--- src/rtl/glb2lb_pkg.sv ---
// Shared types for the GLB -> LB tile mover: one-hot FSM encoding and
// the width rule for the element counters.
package glb2lb_pkg;

    typedef enum logic [3:0] {
        IDLE  = 4'b0001,
        ISSUE = 4'b0010,
        DRAIN = 4'b0100,
        DONE  = 4'b1000
    } state_e;

    // Wide enough for (63+6)*(63+6) padded elements without overflow.
    function automatic int cnt_wid(input int dim_wid);
        return 2 * dim_wid + 2;
    endfunction

endpackage

--- src/rtl/glb_2_lb_dma_if.sv ---
// Control, GLB read-port and LB write-port signals of the tile mover.
// master = the DMA engine, slave = scheduler plus SRAM side.
interface glb_2_lb_dma_if #(
    parameter int RD_ADDR_WID = 16,
    parameter int WR_ADDR_WID = 10,
    parameter int DATA_WID    = 128,
    parameter int DIM_WID     = 6
);
    logic                   start;
    logic                   abort;
    logic                   busy;
    logic                   done;
    logic                   aborted;
    logic [RD_ADDR_WID-1:0] src_base;
    logic [RD_ADDR_WID-1:0] src_stride;
    logic [WR_ADDR_WID-1:0] dst_base;
    logic [DIM_WID-1:0]     length;
    logic [DIM_WID-1:0]     height;
    logic [1:0]             pad;
    logic                   rd_en;
    logic [RD_ADDR_WID-1:0] rd_addr;
    logic [DATA_WID-1:0]    rd_data;
    logic                   wr_en;
    logic [WR_ADDR_WID-1:0] wr_addr;
    logic [DATA_WID-1:0]    wr_data;

    modport master (
        input  start, abort, src_base, src_stride, dst_base, length, height, pad, rd_data,
        output busy, done, aborted, rd_en, rd_addr, wr_en, wr_addr, wr_data
    );

    modport slave (
        output start, abort, src_base, src_stride, dst_base, length, height, pad, rd_data,
        input  busy, done, aborted, rd_en, rd_addr, wr_en, wr_addr, wr_data
    );

endinterface

--- src/rtl/glb2lb_lat_pipe.sv ---
// Delay line matching the GLB read latency; each stage carries
// {valid, is_pad, wr_addr} for one issued element.
module glb2lb_lat_pipe #(
    parameter int DEPTH    = 2,
    parameter int ADDR_WID = 10
) (
    input  logic                clock,
    input  logic                rst_n,
    input  logic                in_valid,
    input  logic                in_pad,
    input  logic [ADDR_WID-1:0] in_addr,
    output logic                out_valid,
    output logic                out_pad,
    output logic [ADDR_WID-1:0] out_addr
);
    localparam int SW = ADDR_WID + 2;

    logic [SW-1:0] stage_reg  [DEPTH];
    logic [SW-1:0] stage_next [DEPTH];

    genvar gi;
    generate
        for (gi = 0; gi < DEPTH; gi++) begin : g_stage
            if (gi == 0) begin : g_head
                assign stage_next[gi] = {in_valid, in_pad, in_addr};
            end else begin : g_link
                assign stage_next[gi] = stage_reg[gi-1];
            end
        end
    endgenerate

    always_ff @(posedge clock) begin
        if (!rst_n) begin
            for (int i = 0; i < DEPTH; i++) stage_reg[i] <= '0;
        end else begin
            for (int i = 0; i < DEPTH; i++) stage_reg[i] <= stage_next[i];
        end
    end

    assign {out_valid, out_pad, out_addr} = stage_reg[DEPTH-1];

endmodule

--- src/rtl/glb_2_lb_dma.sv ---
// 2-D tile mover GLB -> LB: strided reads, dense row-major writes.
// Optional zero border enabled by defining GLB2LB_PAD_EN.
module glb_2_lb_dma
    import glb2lb_pkg::*;
#(
    parameter int RD_ADDR_WID = 16,
    parameter int WR_ADDR_WID = 10,
    parameter int DATA_WID    = 128,
    parameter int DIM_WID     = 6,
    parameter int RD_LAT      = 2
) (
    input logic            clock,
    input logic            rst_n,
    glb_2_lb_dma_if.master bus
);
    localparam int CNT_WID = cnt_wid(DIM_WID);
    localparam int EXT_WID = DIM_WID + 1;
    localparam int DRN_WID = (RD_LAT > 1) ? $clog2(RD_LAT) : 1;

    state_e                 state_reg, state_next;
    logic [1:0]             pad_in, pad_reg;
    logic [DIM_WID-1:0]     len_reg, hgt_reg;
    logic [EXT_WID-1:0]     cols_in, rows_in, cols_reg, col_reg, row_reg;
    logic [RD_ADDR_WID-1:0] stride_reg, row_addr_reg, origin_in;
    logic [WR_ADDR_WID-1:0] dst_reg, slot_addr, pipe_addr;
    logic [CNT_WID-1:0]     idx_reg, total_reg, total_in;
    logic [DRN_WID-1:0]     drain_reg;
    logic                   aborted_reg;
    logic                   is_border, last_col, last_elem, empty_in, issue;
    logic                   pipe_valid, pipe_pad;

`ifdef GLB2LB_PAD_EN
    assign pad_in = bus.pad;
`else
    logic pad_unused;
    assign pad_in     = 2'd0;
    assign pad_unused = ^bus.pad;
`endif

    assign cols_in   = EXT_WID'(bus.length) + EXT_WID'({pad_in, 1'b0});
    assign rows_in   = EXT_WID'(bus.height) + EXT_WID'({pad_in, 1'b0});
    assign total_in  = CNT_WID'(cols_in) * CNT_WID'(rows_in);
    assign empty_in  = (bus.length == '0) || (bus.height == '0);
    // Bias the origin back by p rows and p columns so interior (p,p) hits src_base.
    assign origin_in = bus.src_base - (bus.src_stride * RD_ADDR_WID'(pad_in))
                       - RD_ADDR_WID'(pad_in);

    assign is_border = (col_reg < EXT_WID'(pad_reg)) || (row_reg < EXT_WID'(pad_reg))
                    || (col_reg >= EXT_WID'(len_reg) + EXT_WID'(pad_reg))
                    || (row_reg >= EXT_WID'(hgt_reg) + EXT_WID'(pad_reg));
    assign last_col  = (col_reg == cols_reg - EXT_WID'(1));
    assign last_elem = (idx_reg == total_reg - CNT_WID'(1));
    assign issue     = (state_reg == ISSUE);

    always_comb begin
        state_next = state_reg;
        case (state_reg)
            IDLE:    if (bus.start) state_next = empty_in ? DONE : ISSUE;
            ISSUE:   if (bus.abort || last_elem) state_next = DRAIN;
            DRAIN:   if (drain_reg == DRN_WID'(RD_LAT - 1)) state_next = DONE;
            DONE:    state_next = IDLE;
            default: state_next = IDLE;
        endcase
    end

    always_ff @(posedge clock) begin
        if (!rst_n) begin
            state_reg    <= IDLE;
            pad_reg      <= '0;
            len_reg      <= '0;
            hgt_reg      <= '0;
            cols_reg     <= '0;
            col_reg      <= '0;
            row_reg      <= '0;
            stride_reg   <= '0;
            row_addr_reg <= '0;
            dst_reg      <= '0;
            idx_reg      <= '0;
            total_reg    <= '0;
            drain_reg    <= '0;
            aborted_reg  <= 1'b0;
        end else begin
            state_reg <= state_next;
            drain_reg <= (state_reg == DRAIN) ? drain_reg + DRN_WID'(1) : '0;
            if (state_reg == IDLE && bus.start) begin
                pad_reg      <= pad_in;
                len_reg      <= bus.length;
                hgt_reg      <= bus.height;
                cols_reg     <= cols_in;
                stride_reg   <= bus.src_stride;
                row_addr_reg <= origin_in;
                dst_reg      <= bus.dst_base;
                total_reg    <= total_in;
                col_reg      <= '0;
                row_reg      <= '0;
                idx_reg      <= '0;
                aborted_reg  <= 1'b0;
            end else if (issue) begin
                idx_reg <= idx_reg + CNT_WID'(1);
                if (last_col) begin
                    col_reg      <= '0;
                    row_reg      <= row_reg + EXT_WID'(1);
                    row_addr_reg <= row_addr_reg + stride_reg;
                end else begin
                    col_reg <= col_reg + EXT_WID'(1);
                end
                if (bus.abort) aborted_reg <= 1'b1;
            end
        end
    end

    assign slot_addr = dst_reg + idx_reg[WR_ADDR_WID-1:0];

    glb2lb_lat_pipe #(
        .DEPTH    (RD_LAT),
        .ADDR_WID (WR_ADDR_WID)
    ) u_lat_pipe (
        .clock     (clock),
        .rst_n     (rst_n),
        .in_valid  (issue),
        .in_pad    (is_border),
        .in_addr   (slot_addr),
        .out_valid (pipe_valid),
        .out_pad   (pipe_pad),
        .out_addr  (pipe_addr)
    );

    assign bus.busy    = (state_reg == ISSUE) || (state_reg == DRAIN);
    assign bus.done    = (state_reg == DONE);
    assign bus.aborted = (state_reg == DONE) && aborted_reg;
    assign bus.rd_en   = issue && !is_border;
    assign bus.rd_addr = row_addr_reg + RD_ADDR_WID'(col_reg);
    assign bus.wr_en   = pipe_valid;
    assign bus.wr_addr = pipe_addr;
    assign bus.wr_data = pipe_pad ? '0 : bus.rd_data;

endmodule

--- src/flat_wrapper.sv ---
// flat-port wrapper written by rule: the top's interface ports become plain ports
module glb_2_lb_dma_flat import glb2lb_pkg::*;
#(
    parameter int RD_ADDR_WID = 16,
    parameter int WR_ADDR_WID = 10,
    parameter int DATA_WID    = 128,
    parameter int DIM_WID     = 6,
    parameter int RD_LAT      = 2
)
  (clock, rst_n, bus_start, bus_abort, bus_src_base, bus_src_stride, bus_dst_base, bus_length, bus_height, bus_pad, bus_rd_data, bus_busy, bus_done, bus_aborted, bus_rd_en, bus_rd_addr, bus_wr_en, bus_wr_addr, bus_wr_data);
  glb_2_lb_dma_if #(.RD_ADDR_WID(RD_ADDR_WID), .WR_ADDR_WID(WR_ADDR_WID), .DATA_WID(DATA_WID), .DIM_WID(DIM_WID)) bus_i ();
  input logic clock;
  input logic rst_n;
  input wire logic [$bits(bus_i.start)-1:0] bus_start;
  input wire logic [$bits(bus_i.abort)-1:0] bus_abort;
  input wire logic [$bits(bus_i.src_base)-1:0] bus_src_base;
  input wire logic [$bits(bus_i.src_stride)-1:0] bus_src_stride;
  input wire logic [$bits(bus_i.dst_base)-1:0] bus_dst_base;
  input wire logic [$bits(bus_i.length)-1:0] bus_length;
  input wire logic [$bits(bus_i.height)-1:0] bus_height;
  input wire logic [$bits(bus_i.pad)-1:0] bus_pad;
  input wire logic [$bits(bus_i.rd_data)-1:0] bus_rd_data;
  output wire logic [$bits(bus_i.busy)-1:0] bus_busy;
  output wire logic [$bits(bus_i.done)-1:0] bus_done;
  output wire logic [$bits(bus_i.aborted)-1:0] bus_aborted;
  output wire logic [$bits(bus_i.rd_en)-1:0] bus_rd_en;
  output wire logic [$bits(bus_i.rd_addr)-1:0] bus_rd_addr;
  output wire logic [$bits(bus_i.wr_en)-1:0] bus_wr_en;
  output wire logic [$bits(bus_i.wr_addr)-1:0] bus_wr_addr;
  output wire logic [$bits(bus_i.wr_data)-1:0] bus_wr_data;
  assign bus_i.start = bus_start;
  assign bus_i.abort = bus_abort;
  assign bus_i.src_base = bus_src_base;
  assign bus_i.src_stride = bus_src_stride;
  assign bus_i.dst_base = bus_dst_base;
  assign bus_i.length = bus_length;
  assign bus_i.height = bus_height;
  assign bus_i.pad = bus_pad;
  assign bus_i.rd_data = bus_rd_data;
  assign bus_busy = bus_i.busy;
  assign bus_done = bus_i.done;
  assign bus_aborted = bus_i.aborted;
  assign bus_rd_en = bus_i.rd_en;
  assign bus_rd_addr = bus_i.rd_addr;
  assign bus_wr_en = bus_i.wr_en;
  assign bus_wr_addr = bus_i.wr_addr;
  assign bus_wr_data = bus_i.wr_data;
  glb_2_lb_dma #(.RD_ADDR_WID(RD_ADDR_WID), .WR_ADDR_WID(WR_ADDR_WID), .DATA_WID(DATA_WID), .DIM_WID(DIM_WID), .RD_LAT(RD_LAT)) u_core (.clock(clock), .rst_n(rst_n), .bus(bus_i));
endmodule
--- config.mk ---
export PLATFORM = asap7
export DESIGN_NAME = glb_2_lb_dma_flat
export DESIGN_NICKNAME = d
export VERILOG_FILES = /design/src/rtl/glb2lb_pkg.sv /design/src/rtl/glb_2_lb_dma_if.sv /design/src/rtl/glb2lb_lat_pipe.sv /design/src/rtl/glb_2_lb_dma.sv /design/src/flat_wrapper.sv
export SDC_FILE = /design/constraint.sdc
export NUM_CORES = 1
export LEC_CHECK = 0
export BUFFER_PORTS_ARGS = -buffer_cell BUFx2_ASAP7_75t_R
export CAP_MARGIN = 20
export CORE_MARGIN = 1.5
export CORE_UTILIZATION = 53
export CORNER = TC
export DETAILED_ROUTE_END_ITERATION = 8
export GPL_TIMING_DRIVEN = 0
export PLACE_DENSITY = 0.87
export SLEW_MARGIN = 10
export SYNTH_ARGS = -nofsm -noshare
export SYNTH_HDL_FRONTEND = slang
export SYNTH_SLANG_ARGS = --single-unit
--- constraint.sdc ---
# times in ps, capacitances in fF
create_clock -name clock -period 735 [get_ports clock]
set_input_delay 110.25 -clock clock [delete_from_list [all_inputs] [get_ports clock]]
set_output_delay 110.25 -clock clock [all_outputs]
set_load 1 [all_outputs]
# Word level (Yosys, flattened, before mapping)
# Memory sizes are Yosys's and may differ from the RTL's.
# Cells that the tools add are included.
word_totals:
  ram_bits: 24
  n_memories: 1
  out_inout_bits: 159
  input_bits: 188
  reg_bits: 102
  word_cells: 73
classes:
  n_reduce_logical: 20
  multipliers: 1
  n_bitwise: 3
  n_mux: 14
  add_sub_neg: 9
  order_cmp: 4
  n_eq_ne: 9
memory_table:
  columns: ["memory", "depth", "word_bits", "read_ports", "rd_clocked_by_memory_dff", "write_ports", "line_no", "rtl"]
  rows:
  - ["u_core.u_lat_pipe.stage_reg", 2, 12, 2, 0, 2, "glb2lb_lat_pipe.sv:18", "logic [SW-1:0] stage_reg [DEPTH];"]
ops:
  columns: ["op", "n"]
  rows:
  - ["$mux 128", 1]
  - ["$mux 16", 3]
  - ["$mux 12", 2]
  - ["$add 16x16->16", 1]
  - ["$add 16x7->16", 1]
  - ["$mux 4", 4]
  - ["$add 14x1->14 const B", 1]
  - ["$add 7x1->7 const B", 2]
  - ["$eq 14x14->1", 1]
  - ["$ge 7x6->1", 2]
  - ["$lt 7x1->1 const B", 2]
  - ["$sub 14x1->14 const B", 1]
  - ["$logic_not 6->1", 2]
  - ["$mul 6x6->12", 1]
  - ["$pmux 4 s3", 1]
  - ["$add 10x10->10", 1]
  - ["$reduce_and 2->1", 4]
  - ["$eq 7x7->1", 1]
  - ["$mux 7", 1]
  - ["$sub 6x1->7 const B", 1]
  - ["$logic_or 1x1->1", 6]
  - ["$eq 4x1->1 const B", 1]
  - ["$eq 4x2->1 const B", 1]
  - ["$eq 4x3->1 const B", 1]
  - ["other kinds (12)", 18]

# Logic depth before layout (Yosys ltp)
# Gate-level depths: netlist (run 1).
depth:
  word_depth: 6
  depth_mapped: 15
  mapped_depth_nobuf: 14

# By module
# A second synthesis (run 1) with hierarchy kept.
unflattened:
  cells_unflattened: 1106
  hier_area_um2: 133.859
modules_own_cells:
  columns: ["module", "cells_each", "area_each_um2", "seq_area_each_um2", "instances"]
  rows:
  - ["glb_2_lb_dma", 1032, 123.420, 29.160, 1]
  - ["glb2lb_lat_pipe", 74, 10.439, 6.998, 1]

# Worst setup path before layout (run 1)
# Ideal clock, no wire load.
synth_path:
  kind: "reg-to-output"
  start: "register u_core.col_reg[1]"
  end: "output bus_rd_addr[15]"
  t_required_ps: 624.8
  n_path_buf: 0
  path_slack_ps: 146.7
  path_stages_with_launch: 14
  arrival_ps: 478.1
  path_cell_list: "DFFHQNx1 -> INVx1 -> FAx1 -> MAJx2 -> MAJx2 -> MAJx2 -> MAJx2 -> INVx1 -> FAx1 -> OR3x1 -> OR3x1 -> OR3x1 -> OR3x1 -> XNOR2x2"
synth_between:
  elab_chain_len: 1
synth_lines:
  columns: ["element", "line_no", "rtl"]
  rows:
  - ["start, declared", "glb_2_lb_dma.sv:23", "logic [EXT_WID-1:0] cols_in, rows_in, cols_reg, col_reg, row_reg;"]
  - ["start signal, assigned", "glb_2_lb_dma.sv:105", "col_reg <= col_reg + EXT_WID'(1);"]
  - ["$add 16x7->16", "glb_2_lb_dma.sv:132", "assign bus.rd_addr = row_addr_reg + RD_ADDR_WID'(col_reg);"]
  - ["end, declared", "flat_wrapper.sv:27", "output wire logic [$bits(bus_i.rd_addr)-1:0] bus_rd_addr;"]
# Every way passes these cells.

# Worst setup path in the final report (run 1)
layout_path:
  start: "register u_core.col_reg[0]"
  end: "output bus_rd_addr[15]"
# Same word-level chain as after synthesis.

==> results.txt, run 1 <==
The clock root buffer is BUFx4. The tools report the first-pass iteration count of the detailed router as 4. The number of I/O pins was 347; the initial cell density of the core was 0.542.

The register with the most flip-flops in the layout has 24 of them. The cell that appears most often on the critical path is MAJx2. The dominant delay contributor by cell family on the critical path was simple AND/OR/NAND/NOR gates. Among all stages on the critical path, the largest delay is contributed by OR3x2. The die covers 348 um2. Setup violations remaining at the end of the flow were counted as 0.

The nature of the critical path startpoint is a flop. The number of failing hold endpoints at the final stage is 0, and the largest buffer count on any clock path is 2. The number of cells produced by synthesis was 1,058. The area fraction of the dominant cell type after synthesis came out at 0.278. At the end of routability-driven placement, the weighted congestion stood at 0.607. In this run the remaining antenna-violating nets after routing total 0. The logs give 0 ps for the post-route setup TNS and 1230 um for the sum of routed wire segments on M2.

The synthesized cell area is 130 um2, and the final setup slack of the worst path is 26.8 ps. The share of final-layout standard cells stronger than drive strength 1 was 0.652; the worst slew slack as a fraction of its limit was 0.745. The initialized floorplan defines 57 standard-cell rows. The logs give 153 nW for the leakage power and 17 for the maximum number of pins on one net before global-route repair.

The largest single stage delay on the critical path is 48 ps. The logs give 86 ps for the worst-skew pair later-pin latency and 598 ps for the signal arrival time at the worst endpoint. The logs give 90.6 ps for the post-placement setup slack and 9,951 for the number of global-route vias before repair. The hold buffer count at cts came out at 0. The routed design uses 1800 um of M3 wire.

At the pin with the least slew margin, the transition time is 81.5 ps. The leading register cell type out of synthesis is DFFHQNx1. The portion of the clock cycle consumed by the worst path in the final layout was 0.964; the required time of the critical path was 625 ps. STA classifies the critical path endpoint as an output port. Synthesis produced a netlist with a net count of 1,270. The clock sink total was 124; the number of nets in the layout was 1,635. Ranked by instance count, the synthesized netlist is headed by 205 x AND2x2, 124 x DFFHQNx1, 99 x INVx1.

Setup repair after global routing left no endpoint under its margin. The post-route clock skew is 6.18 ps. Synthesized area per cell: 0.123 um2.

The highest ir drop seen on vdd was 1.86 mV; the sum of M4 wire segment lengths after detailed routing was 519 um. The tools report the count of final max-slew check failures as 0. The number of max-cap violations is 0. TritonCTS built the clock tree.

Together, buffers and inverters on the worst path number 3. From synthesis to final layout, the design area changed by 27.3%. After detailed routing, the average wire length per cell comes to 2.43 um.

The global router's overall resource usage was 0.126. Along the worst path, the maximum fanout reaches 7. The setup path with the least slack is of type reg2out.

The first global-routing pass estimated 5530 um of wire. The tools report the H-tree depth reported by CTS as 4. Summing internal, switching and leakage power gives 0.768 mW. Most used standard cell by instance count after synthesis: AND2x2. In this run the power density over the cells is 4640 nW/um2. The post-detailed-route via-to-cell ratio was 6.95.

The cell area after layout came out at 166 um2. The core region is 240 um2. 0 antenna diodes ended up in the layout. The placed wire-length estimate after detailed placement is 3110 um, and the unique cell type count in the Yosys netlist is 36.

Clock-pin slew was measured on the worst setup and hold paths at 17 ps. For this run, the top clock speed supported by timing is 1410 MHz. In this run the worst hold path is classified as in2reg. In the routed design, unresolved DRC markers number 0. Count of buffers inserted at the top-level ports: 341.

After detailed routing, the total wire length is 3770 um. Final core area utilization: 0.689. The tools report the share of synthesized area occupied by flip-flops and latches as 0.278. The cell type with the largest total area after synthesis was DFFHQNx1. The clock buffer count from CTS came out at 17.

Walking the worst path, the cells encountered are BUFx2 > NOR2x1 > FAx1 > MAJx2 > MAJx2 > MAJx2 > MAJx2 > INVx1 > FAx1 > OR3x2 > OR3x1 > OR3x1 > OR3x1 > XNOR2x2 > BUFx2. The post-synthesis async set-or-reset flop share was 0. The post-placement cell area came out at 158 um2. Measured along the x axis, the die boundary spans 18.7 um. The synthesized design contains 124 register bits. For this run the aggregate overflow at the end of global routing stands at 0. Yosys warning count: 1. Summing over every cut layer, the via total after detailed routing is 10,800. The run finished with clean final reports. The die boundary height came out at 18.7 um. The first routing iteration left 218 violations.

The time the worst path needs with I/O delays and setup works out to 708 ps. In the post-synthesis netlist, the biggest area contributors are DFFHQNx1 28%, AND2x2 14%, XNOR2x2 8.3%, OA211x2 5.9%, NAND2x1 4.4%.
-- layout make-up --
type / instances / area, um2
buffer: 71 / 5.18
tap: 114 / 3.32
inverter: 99 / 4.34
multi-input combinational: 764 / 84.4
clock inverter: 12 / 2.14
fill: 1192 / 74.6
timing repair buffer: 346 / 25.3
clock buffer: 20 / 4.68
sequential: 124 / 36.2
-- per-stage QoR --
stage	instances	hold WS (ps)
final	1550	43.2
after global placement	1513	49.1
after floorplan	1058	48.9
after CTS	1545	41.6
after detailed placement	1513	49.1
after global routing	1550	40.7
-- worst register-to-register path: stages, from the launching register on --
cell      delay [ps]
DFFHQNx1          72
NOR2x1            24
FAx1              34
MAJx2             38
MAJx2             31
INVx1             14
FAx1              27
MAJx2             38
OA21x2            30
OR4x1             43
AO222x2           49
AND3x1            18
OA21x2            23
OA21x2            23
-- repair_timing --
action,CTS,global route
setup buffers,0,5
resized for setup,1,2
pin swaps,0,2
setup endpoints to repair,1,2
-- layer usage --
metal  vias up  track usage  share of wire
M5           0       0.0468          0.057
M7           -            0              0
M2        5605        0.256           0.33
M3         843        0.265           0.48
M1        4149            -              -
M6           0            0              0
M4         175       0.0488           0.14
-- final timing paths --
| kind | start | end | slack, ps | cells past startpoint |
|---|---|---|---|---|
| worst max-delay path | u_core.col_reg[0]$_SDFFE_PP0P_ | bus_rd_addr[15] | 27 | 15 |
| worst min-delay path | bus_src_base[11] | u_core.row_addr_reg[11]$_SDFFE_PN0P_ | 43 | 3 |
| worst max register to register | u_core.row_addr_reg[0]$_SDFFE_PN0P_ | u_core.row_addr_reg[15]$_SDFFE_PN0P_ | 266 | 13 |
| worst min register to register | u_core.u_lat_pipe.stage_reg[0][3]$_SDFF_PN0_ | u_core.u_lat_pipe.stage_reg[0][15]$_SDFF_PN0_ | 45 | 1 |
-- report_power, final --
part	total [mW]	switching, mW	internal, mW
combinational	0.273	0.119	0.154
clock	0.253	0.105	0.148
sequential	0.242	0.0167	0.225
-- cell families after synthesis --
family                   after synthesis  synth area share
XOR/XNOR                             100             0.123
buffers and inverters                170            0.0731
flip-flops                           124             0.278
AO/OA/AOI/OAI                        176             0.157
AND/OR/NAND/NOR                      432             0.298
adder cells (fa/ha/maj)               56            0.0699
-- cell usage in the layout (no fill, tap or decap), drive strengths merged --
| cell type | netlist | final |
|---|---|---|
| NOR2 | 33 | 33 |
| AOI211 | 3 | 3 |
| DFFHQN | 124 | 124 |
| NOR3 | 5 | 5 |
| MAJ | 32 | 32 |
| OA222 | 1 | 1 |
| XOR2 | 33 | 33 |
| AOI21 | 5 | 5 |
| OR5 | 3 | 3 |
| XNOR2 | 67 | 67 |
| OR2 | 38 | 38 |
| CKINVDC | 0 | 3 |
| AOI22 | 1 | 1 |
| AO22 | 8 | 8 |
| AO32 | 2 | 2 |
| AO211 | 1 | 1 |
| OAI21 | 10 | 10 |
| AND4 | 8 | 8 |
| AOI221 | 1 | 1 |
| AO221 | 4 | 4 |
| AO222 | 1 | 1 |
| OR3 | 23 | 23 |
| NAND3 | 1 | 1 |
| AND3 | 31 | 31 |
| FA | 24 | 24 |
| OA21 | 31 | 31 |
| OA211 | 66 | 66 |
| OAI22 | 4 | 4 |
| AND5 | 7 | 7 |
| BUF | 71 | 437 |
| OR4 | 13 | 13 |
| INV | 99 | 108 |
| AND2 | 205 | 205 |
| OA22 | 8 | 8 |
| AO31 | 1 | 1 |
| NAND2 | 65 | 65 |
| AO21 | 29 | 29 |
(Power assumes the default switching activity.)
==> run 2: changes to the inputs <==
--- a/config.mk
+++ b/config.mk
@@ -12,8 +12,10 @@
 export CORNER = TC
 export DETAILED_ROUTE_END_ITERATION = 8
 export GPL_TIMING_DRIVEN = 0
-export PLACE_DENSITY = 0.87
+export PLACE_DENSITY = 0.86
 export SLEW_MARGIN = 10
 export SYNTH_ARGS = -nofsm -noshare
 export SYNTH_HDL_FRONTEND = slang
+export SYNTH_HIERARCHICAL = 1
+export SYNTH_MINIMUM_KEEP_SIZE = 0
 export SYNTH_SLANG_ARGS = --single-unit
==> results.txt, run 2 <==
The average wire length per cell after detail routing was 2.50 um (+2.8%). The tools report the sum of routed wire segments on M2 as 1350 um (+10%). The clock buffer count from CTS was 17 (unchanged); the number of setup violations in the final report was 0 (unchanged). The tools report the post-cts repair resize count as 0 (-1). The remaining global-route overflow was 0 (unchanged); the final core area utilization was 0.676 (-0.0133). The total number of vias was 11,000 (+1.8%). The tools report the routability congestion estimate from global placement as 0.596 (-1.8%). The kind of critical path is reg2out.

Number of I/O pins: 347 (unchanged). For the achievable clock frequency, the log shows 1400 MHz (-0.51%). The DRC violations left was 0 (unchanged); the worst-margin pin slew was 108 ps (+26.6 ps). The tools report the wire length of the first global-routing pass as 5910 um (+6.9%). Ranked by instance count, the synthesized netlist is headed by 225 x AND2x2, 124 x DFFHQNx1, 115 x INVx1. STA classifies the critical path endpoint as an output port.

Number of rows created at floorplan: 58 (+1.8%). STA classifies the critical path startpoint as a flop. Among all cell types in the netlist, the one instantiated most often is AND2x2.

Clock-pin slew on the worst setup and hold paths: 16 ps (about the same). The area fraction of the dominant cell type after synthesis is 0.270 (-0.00784). The tools report the clock root buffer as BUFx4. The post-route setup TNS is 0 ps (unchanged).

The top cell types in the final layout, fill and taps aside, are 412 x BUFx2, 225 x AND2x2, 124 x DFFHQNx1, 115 x INVx1, 75 x NAND2x1. The run gives 17 (unchanged) as the maximum number of pins on one net before global-route repair. The synthesized area per cell works out to 0.121 um2 (-1.6%). The run gives 0.131 (+0.00430) as the global router's overall resource usage. The number of flip-flops under the largest register name came out at 24 (unchanged). Post-route clock skew: 6.76 ps (+0.582 ps).

The highest fanout seen on the critical path was 9 (+2); the residual antenna-violating net count after detailed routing was 0 (unchanged). The library cell used most frequently in the layout, excluding fill and tap cells, is BUFx2. The leakage power came out at 152 nW (-0.42%).

The post-synth net total was 1,320 (+3.9%). For this run, the leading register cell type out of synthesis is DFFHQNx1. The portion of the clock cycle consumed by the worst path in the final layout was 0.968 (+0.00496); the number of cells produced by synthesis was 1,106 (+4.5%).

The number of failing hold endpoints at the final stage is 0 (unchanged). The post-detailed-route via-to-cell ratio is 6.87 (-1.1%). The run finished with clean final reports. The run gives 1,680 (+2.8%) as the number of nets in the layout. For the share of synthesized area occupied by flip-flops and latches, the log shows 0.270 (-0.00784). The count of final max-slew check failures was 0 (unchanged). The sum of internal, switching and leakage power was 0.739 mW (-3.8%). Power per cell area: 4400 nW/um2 (-5.3%). The highest ir drop seen on vdd was 1.82 mV (-2.5%); the worst slew slack as a fraction of its limit was 0.662 (-0.0832). The signal arrival time at the worst endpoint is 602 ps (+4 ps), and the first-pass iteration count of the detailed router is 4 (unchanged). Among cell families on the critical path, the largest total delay comes from simple AND/OR/NAND/NOR gates. The antenna diode count is 0 (unchanged). The tools report the Yosys warning count as 34 (+33). Time the worst path needs with I/O delays and setup: 712 ps (+3.64 ps).

The run gives 0.538 (-0.00320) as the initial cell density of the core. The slowest cell on the critical path is DFFHQNx1. The logs give 544 um (+4.8%) for the sum of M4 wire segment lengths after detailed routing and 235 (+7.8%) for the number of DRC markers after the initial detailed-route iteration. The area share of xor/xnor cells in the synthesized design was 0.116 (-0.00707). The worst hold path belongs to the class in2reg. Clock sink total: 124 (unchanged). The area growth from synthesis to layout is 25.6%. The core box area is 249 um2 (+3.5%). The unique cell type count in the Yosys netlist is 36 (unchanged), and the delay contributed by the slowest stage of the critical path is 48 ps (about the same).

The number of global-route vias before repair was 10,300 (+3.3%); the flop and latch count out of synthesis was 124 (unchanged). Area enclosed by the die boundary: 357 um2 (+2.4%). For the post-detailed-routing wire length, the log shows 3980 um (+5.8%). The run gives 0 (unchanged) as the number of max-cap violations.

The die extent in x works out to 18.9 um (+1.2%). The tools report the largest buffer count on any clock path as 2 (unchanged). In the post-synthesis netlist, the biggest area contributors are DFFHQNx1 27%, AND2x2 15%, XNOR2x2 7.5%, OA211x2 5.9%, NAND2x1 4.9%. Setup repair after global routing left no endpoint under its margin. The post-CTS repair timing setup buffer count was 0 (unchanged).

The count of buffers inserted at the top-level ports was 341 (unchanged). The synthesized cell area was 134 um2 (+2.9%); the die boundary height was 18.9 um (+1.2%). The placed wire-length estimate after detailed placement came out at 3390 um (+9.1%). The area share of fa/ha/maj cells after synthesis was 0.0749 (+0.00500); the simple-gate share of the synthesized area was 0.313 (+0.0149). The tools report the hold buffer count at cts as 0 (unchanged). The signal on the critical path passes through BUFx2 > NOR2x1 > FAx1 > MAJx2 > MAJx2 > MAJx2 > MAJx2 > INVx1 > FAx1 > OR3x1 > OR3x1 > OR3x1 > OR3x1 > XNOR2x2 > BUFx2. The H-tree depth reported by CTS was 4 (unchanged); the share of final-layout standard cells stronger than drive strength 1 was 0.625 (-0.0264). The post-synthesis async set-or-reset flop share came out at 0 (unchanged).

The buffer and inverter count on the worst path came out at 3 (unchanged). The complex-gate fraction of the synthesized area was 0.146 (-0.0114). Of all cell types, the one taking the most synthesized area is DFFHQNx1. For the total length of routed M3 wires, the log shows 1790 um (-0.55%). Dominant combinational cell family by area after synthesis: simple AND/OR/NAND/NOR gates. The worst-skew pair later-pin latency was 85 ps (about the same); the required time of the critical path was 625 ps (about the same). TritonCTS built the clock tree.
## run 2: metrics by stage
stage	area [um2]	setup WS, ps	std cells	hold WS [ps]
after global routing	168	2.77	1595	52.3
after detailed placement	162	81.1	1563	61.0
final	168	23.2	1595	56.0
after global placement	162	86.7	1563	60.5
after CTS	168	25.6	1595	56.5
after floorplan	134	128	1106	60.3
## run 2: routing by layer
metal  vias to the layer above  track usage  share of wire
M1                        4269            -              -
M2                        5703        0.266           0.34
M3                         822        0.251           0.45
M4                         170       0.0631           0.14
M5                           0       0.0642          0.075
M6                           0            0              0
M7                           -            0              0
## run 2: path summary, 6_finish.rpt
path                                           startpoint  cells past startpoint                                             to  slack, ps
max                        u_core/col_reg[0]$_SDFFE_PP0P_                     15                                bus_rd_addr[15]         23
min                                     bus_src_stride[2]                      2              u_core/stride_reg[2]$_SDFFE_PN0P_         56
max reg2reg           u_core/row_addr_reg[0]$_SDFFE_PN0P_                     13           u_core/row_addr_reg[13]$_SDFFE_PN0P_        255
min reg2reg  u_core/u_lat_pipe/stage_reg[0][4]$_SDFF_PN0_                      2  u_core/u_lat_pipe/stage_reg[0][16]$_SDFF_PN0_         57
## run 2: cell type report
type,count,area (um2)
inverters,115,5.03
clock buffers,19,3.92
flip-flops and latches,124,36.2
clock inverters,13,2.07
fillers,1304,80.5
multi-input cells,793,87.1
repair buffers,341,24.9
plain buffers,74,5.61
well taps,116,3.38
## run 2: cells by family (layout without fill, tap and decap cells)
logic type | Yosys count | after routing
flip-flops | 124 | 124
AND/OR/NAND/NOR | 468 | 468
buffers and inverters | 189 | 562
AO/OA/AOI/OAI | 166 | 166
XOR/XNOR | 97 | 97
adder cells (fa/ha/maj) | 62 | 62
## run 2: report_power, final
group	switching [mW]	internal (mW)
logic	0.125	0.157
clock network	0.0966	0.121
registers	0.0152	0.224
==> run 3: changes to the inputs <==
--- a/config.mk
+++ b/config.mk
@@ -7,8 +7,10 @@
 export LEC_CHECK = 0
 export BUFFER_PORTS_ARGS = -buffer_cell BUFx2_ASAP7_75t_R
 export CAP_MARGIN = 20
+export CELL_PAD_IN_SITES_DETAIL_PLACEMENT = 1
+export CELL_PAD_IN_SITES_GLOBAL_PLACEMENT = 1
 export CORE_MARGIN = 1.5
-export CORE_UTILIZATION = 53
+export CORE_UTILIZATION = 40
 export CORNER = TC
 export DETAILED_ROUTE_END_ITERATION = 8
 export GPL_TIMING_DRIVEN = 0
==> results.txt, run 3 (same netlist as run 2, synthesis figures left out) <==
The run finished with clean final reports. The kind of critical path was reg2out. The first-pass iteration count of the detailed router is 4 (unchanged).

The tools report the number of DRC markers after the initial detailed-route iteration as 140 (-40%). The logs give 17 (unchanged) for the maximum number of pins on one net before global-route repair and 124 (unchanged) for the clock sink total. The nature of the critical path startpoint was a flop.

Total number of vias: 11,100 (+1.2%). The highest fanout seen on the critical path was 9 (unchanged); the sum of internal, switching and leakage power was 0.781 mW (+5.8%). TritonCTS built the clock tree. The area enclosed by the die boundary is 453 um2 (+27%), and the clock buffer count from CTS is 17 (unchanged). The signal arrival time at the worst endpoint is 603 ps (+2 ps), and the post-route clock skew is 6.02 ps (-0.735 ps). The M4 routing resource usage after global routing came out at 0.0440 (-0.0191). The number of I/O pins was 347 (unchanged). Post-route setup TNS: 0 ps (unchanged). The global router's overall resource usage is 0.112 (-0.0191).

The area growth from synthesis to layout works out to 27.1%. Leaving out fill and tap cells, the most frequent cell in the layout is BUFx2. The delay contributed by the slowest stage of the critical path works out to 48 ps (about the same). The path class of the tightest hold or removal check is in2reg. The worst-margin pin slew works out to 109 ps (+1.06 ps). Residual antenna-violating net count after detailed routing: 0 (unchanged). Walking the worst path, the cells encountered are BUFx2 > NOR2x1 > FAx1 > MAJx2 > MAJx2 > MAJx2 > MAJx2 > INVx1 > FAx1 > OR3x1 > OR3x1 > OR3x1 > OR3x1 > XNOR2x2 > BUFx2.

The required time of the critical path is 625 ps (about the same). The highest ir drop seen on vdd is 1.65 mV (-9.3%), and the worst slew slack as a fraction of its limit is 0.659 (-0.00330). Setup repair after global routing left no endpoint under its margin. The die extent in x came out at 21.3 um (+13%). The run gives 1,684 (+0.24%) as the number of nets in the layout. The hold buffer count at cts is 0 (unchanged), and the power per cell area is 4590 nW/um2 (+4.5%). The portion of the clock cycle consumed by the worst path in the final layout was 0.971 (+0.00242); the wire length of the first global-routing pass was 6280 um (+6.3%).

The number of max-cap violations was 0 (unchanged); the number of failing hold endpoints at the final stage was 0 (unchanged). The DRC violations left was 0 (unchanged); the clock-pin slew on the worst setup and hold paths was 18 ps (+2 ps). The post-detailed-route via-to-cell ratio came out at 6.86 (-0.19%). Clock root buffer: BUFx4.

The average wire length per cell after detail routing came out at 2.69 um (+7.8%). Nature of the critical path endpoint: an output port. The slowest stage of the critical path belongs to the cell DFFHQNx1. The tools report the core box area as 330 um2 (+33%).

The library cells used most frequently in the layout, excluding fill and tap cells, are 412 x BUFx2, 225 x AND2x2, 124 x DFFHQNx1, 115 x INVx1, 75 x NAND2x1. The M2 usage is 0.223 (-0.0428), and the routability congestion estimate from global placement is 0.646 (+8.5%). The run gives 2,430 (+86%) as the number of filler instances in the final layout. The antenna diode count is 0 (unchanged), and the number of global-route vias before repair is 10,600 (+2.7%).

The final core area utilization is 0.515 (-0.161), and the count of final max-slew check failures is 0 (unchanged). For the post-detailed-routing wire length, the log shows 4350 um (+9.3%). The time the worst path needs with I/O delays and setup was 714 ps (+1.78 ps); the number of flip-flops under the largest register name was 24 (unchanged). The logs give 0 (unchanged) for the number of setup violations in the final report and 0 (unchanged) for the remaining global-route overflow. The H-tree depth reported by CTS was 4 (unchanged); the M3 track utilization from global routing was 0.239 (-0.0114). The logs give 155 nW (+1.7%) for the leakage power and 3630 um (+7.1%) for the placed wire-length estimate after detailed placement.

Achievable clock frequency: 1400 MHz (-0.25%). Die boundary height: 21.3 um (+13%). The number of rows created at floorplan is 67 (+16%), and the worst-skew pair later-pin latency is 86 ps (about the same). Largest buffer count on any clock path: 2 (unchanged). The count of buffers inserted at the top-level ports was 341 (unchanged). The share of final-layout standard cells stronger than drive strength 1 works out to 0.626 (+0.00101). M3 is the most crowded layer.

The initial cell density of the core was 0.405 (-0.133).
-- run 3: final timing paths --
check                                                      from                                             to  slack (ps)  cells after the start
setup reg to reg            u_core/row_addr_reg[0]$_SDFFE_PN0P_           u_core/row_addr_reg[13]$_SDFFE_PN0P_         258                     13
setup / recovery                 u_core/col_reg[0]$_SDFFE_PP0P_                                bus_rd_addr[15]          21                     15
hold / removal                                  bus_dst_base[9]                 u_core/dst_reg[9]$_SDFFE_PN0P_          55                      2
hold reg to reg   u_core/u_lat_pipe/stage_reg[0][10]$_SDFF_PN0_  u_core/u_lat_pipe/stage_reg[0][22]$_SDFF_PN0_          56                      2
-- run 3: timing repair --
item / in CTS / in global routing
setup buffers: 0 / 4
resized for setup: 0 / 0
setup endpoints to repair: 0 / 1
-- run 3: cell type report --
cell class | count | area, um2 | share of cell area
Multi-Input combinational cell | 793 | 87.1 | 0.512
Sequential cell | 124 | 36.2 | 0.212
Timing Repair Buffer | 345 | 25.2 | 0.148
Buffer | 74 | 5.61 | 0.0330
Inverter | 115 | 5.03 | 0.0296
Clock buffer | 20 | 4.68 | 0.0275
Tap cell | 134 | 3.91 | 0.0230
Clock inverter | 12 | 2.52 | 0.0148
-- run 3: power by group --
part,total (mW),switching (mW),internal (mW)
clock network,0.257,0.109,0.149
logic,0.286,0.128,0.157
registers,0.238,0.0154,0.223
total,0.781,0.253,0.529
-- run 3: worst max-delay path: cells and delay by family, from the launching register on --
family / cells / cell delay, ps
AND/OR/NAND/NOR: 5 / 187
buffers and inverters: 3 / 68
XOR/XNOR: 1 / 29
flip-flops: 1 / 48
adder cells (fa/ha/maj): 6 / 182
-- run 3: routing by layer --
layer  vias to the layer above  wire [um]
M7                           -          0
M6                           0          0
M5                           2        214
M4                         149        491
M3                         667       2140
M2                        6000       1500
M1                        4276          -
-- run 3: stage by stage --
step / area, um2 / std cells / worst slack, ps / hold WS (ps)
final: 170 / 1617 / 21.4 / 55.5
after global routing: 170 / 1617 / 1.72 / 49.7
after CTS: 170 / 1613 / 16.3 / 53.4
after detailed placement: 163 / 1581 / 68.5 / 61.0
after global placement: 163 / 1581 / 83.6 / 60.4
after floorplan: 134 / 1106 / 128 / 60.3
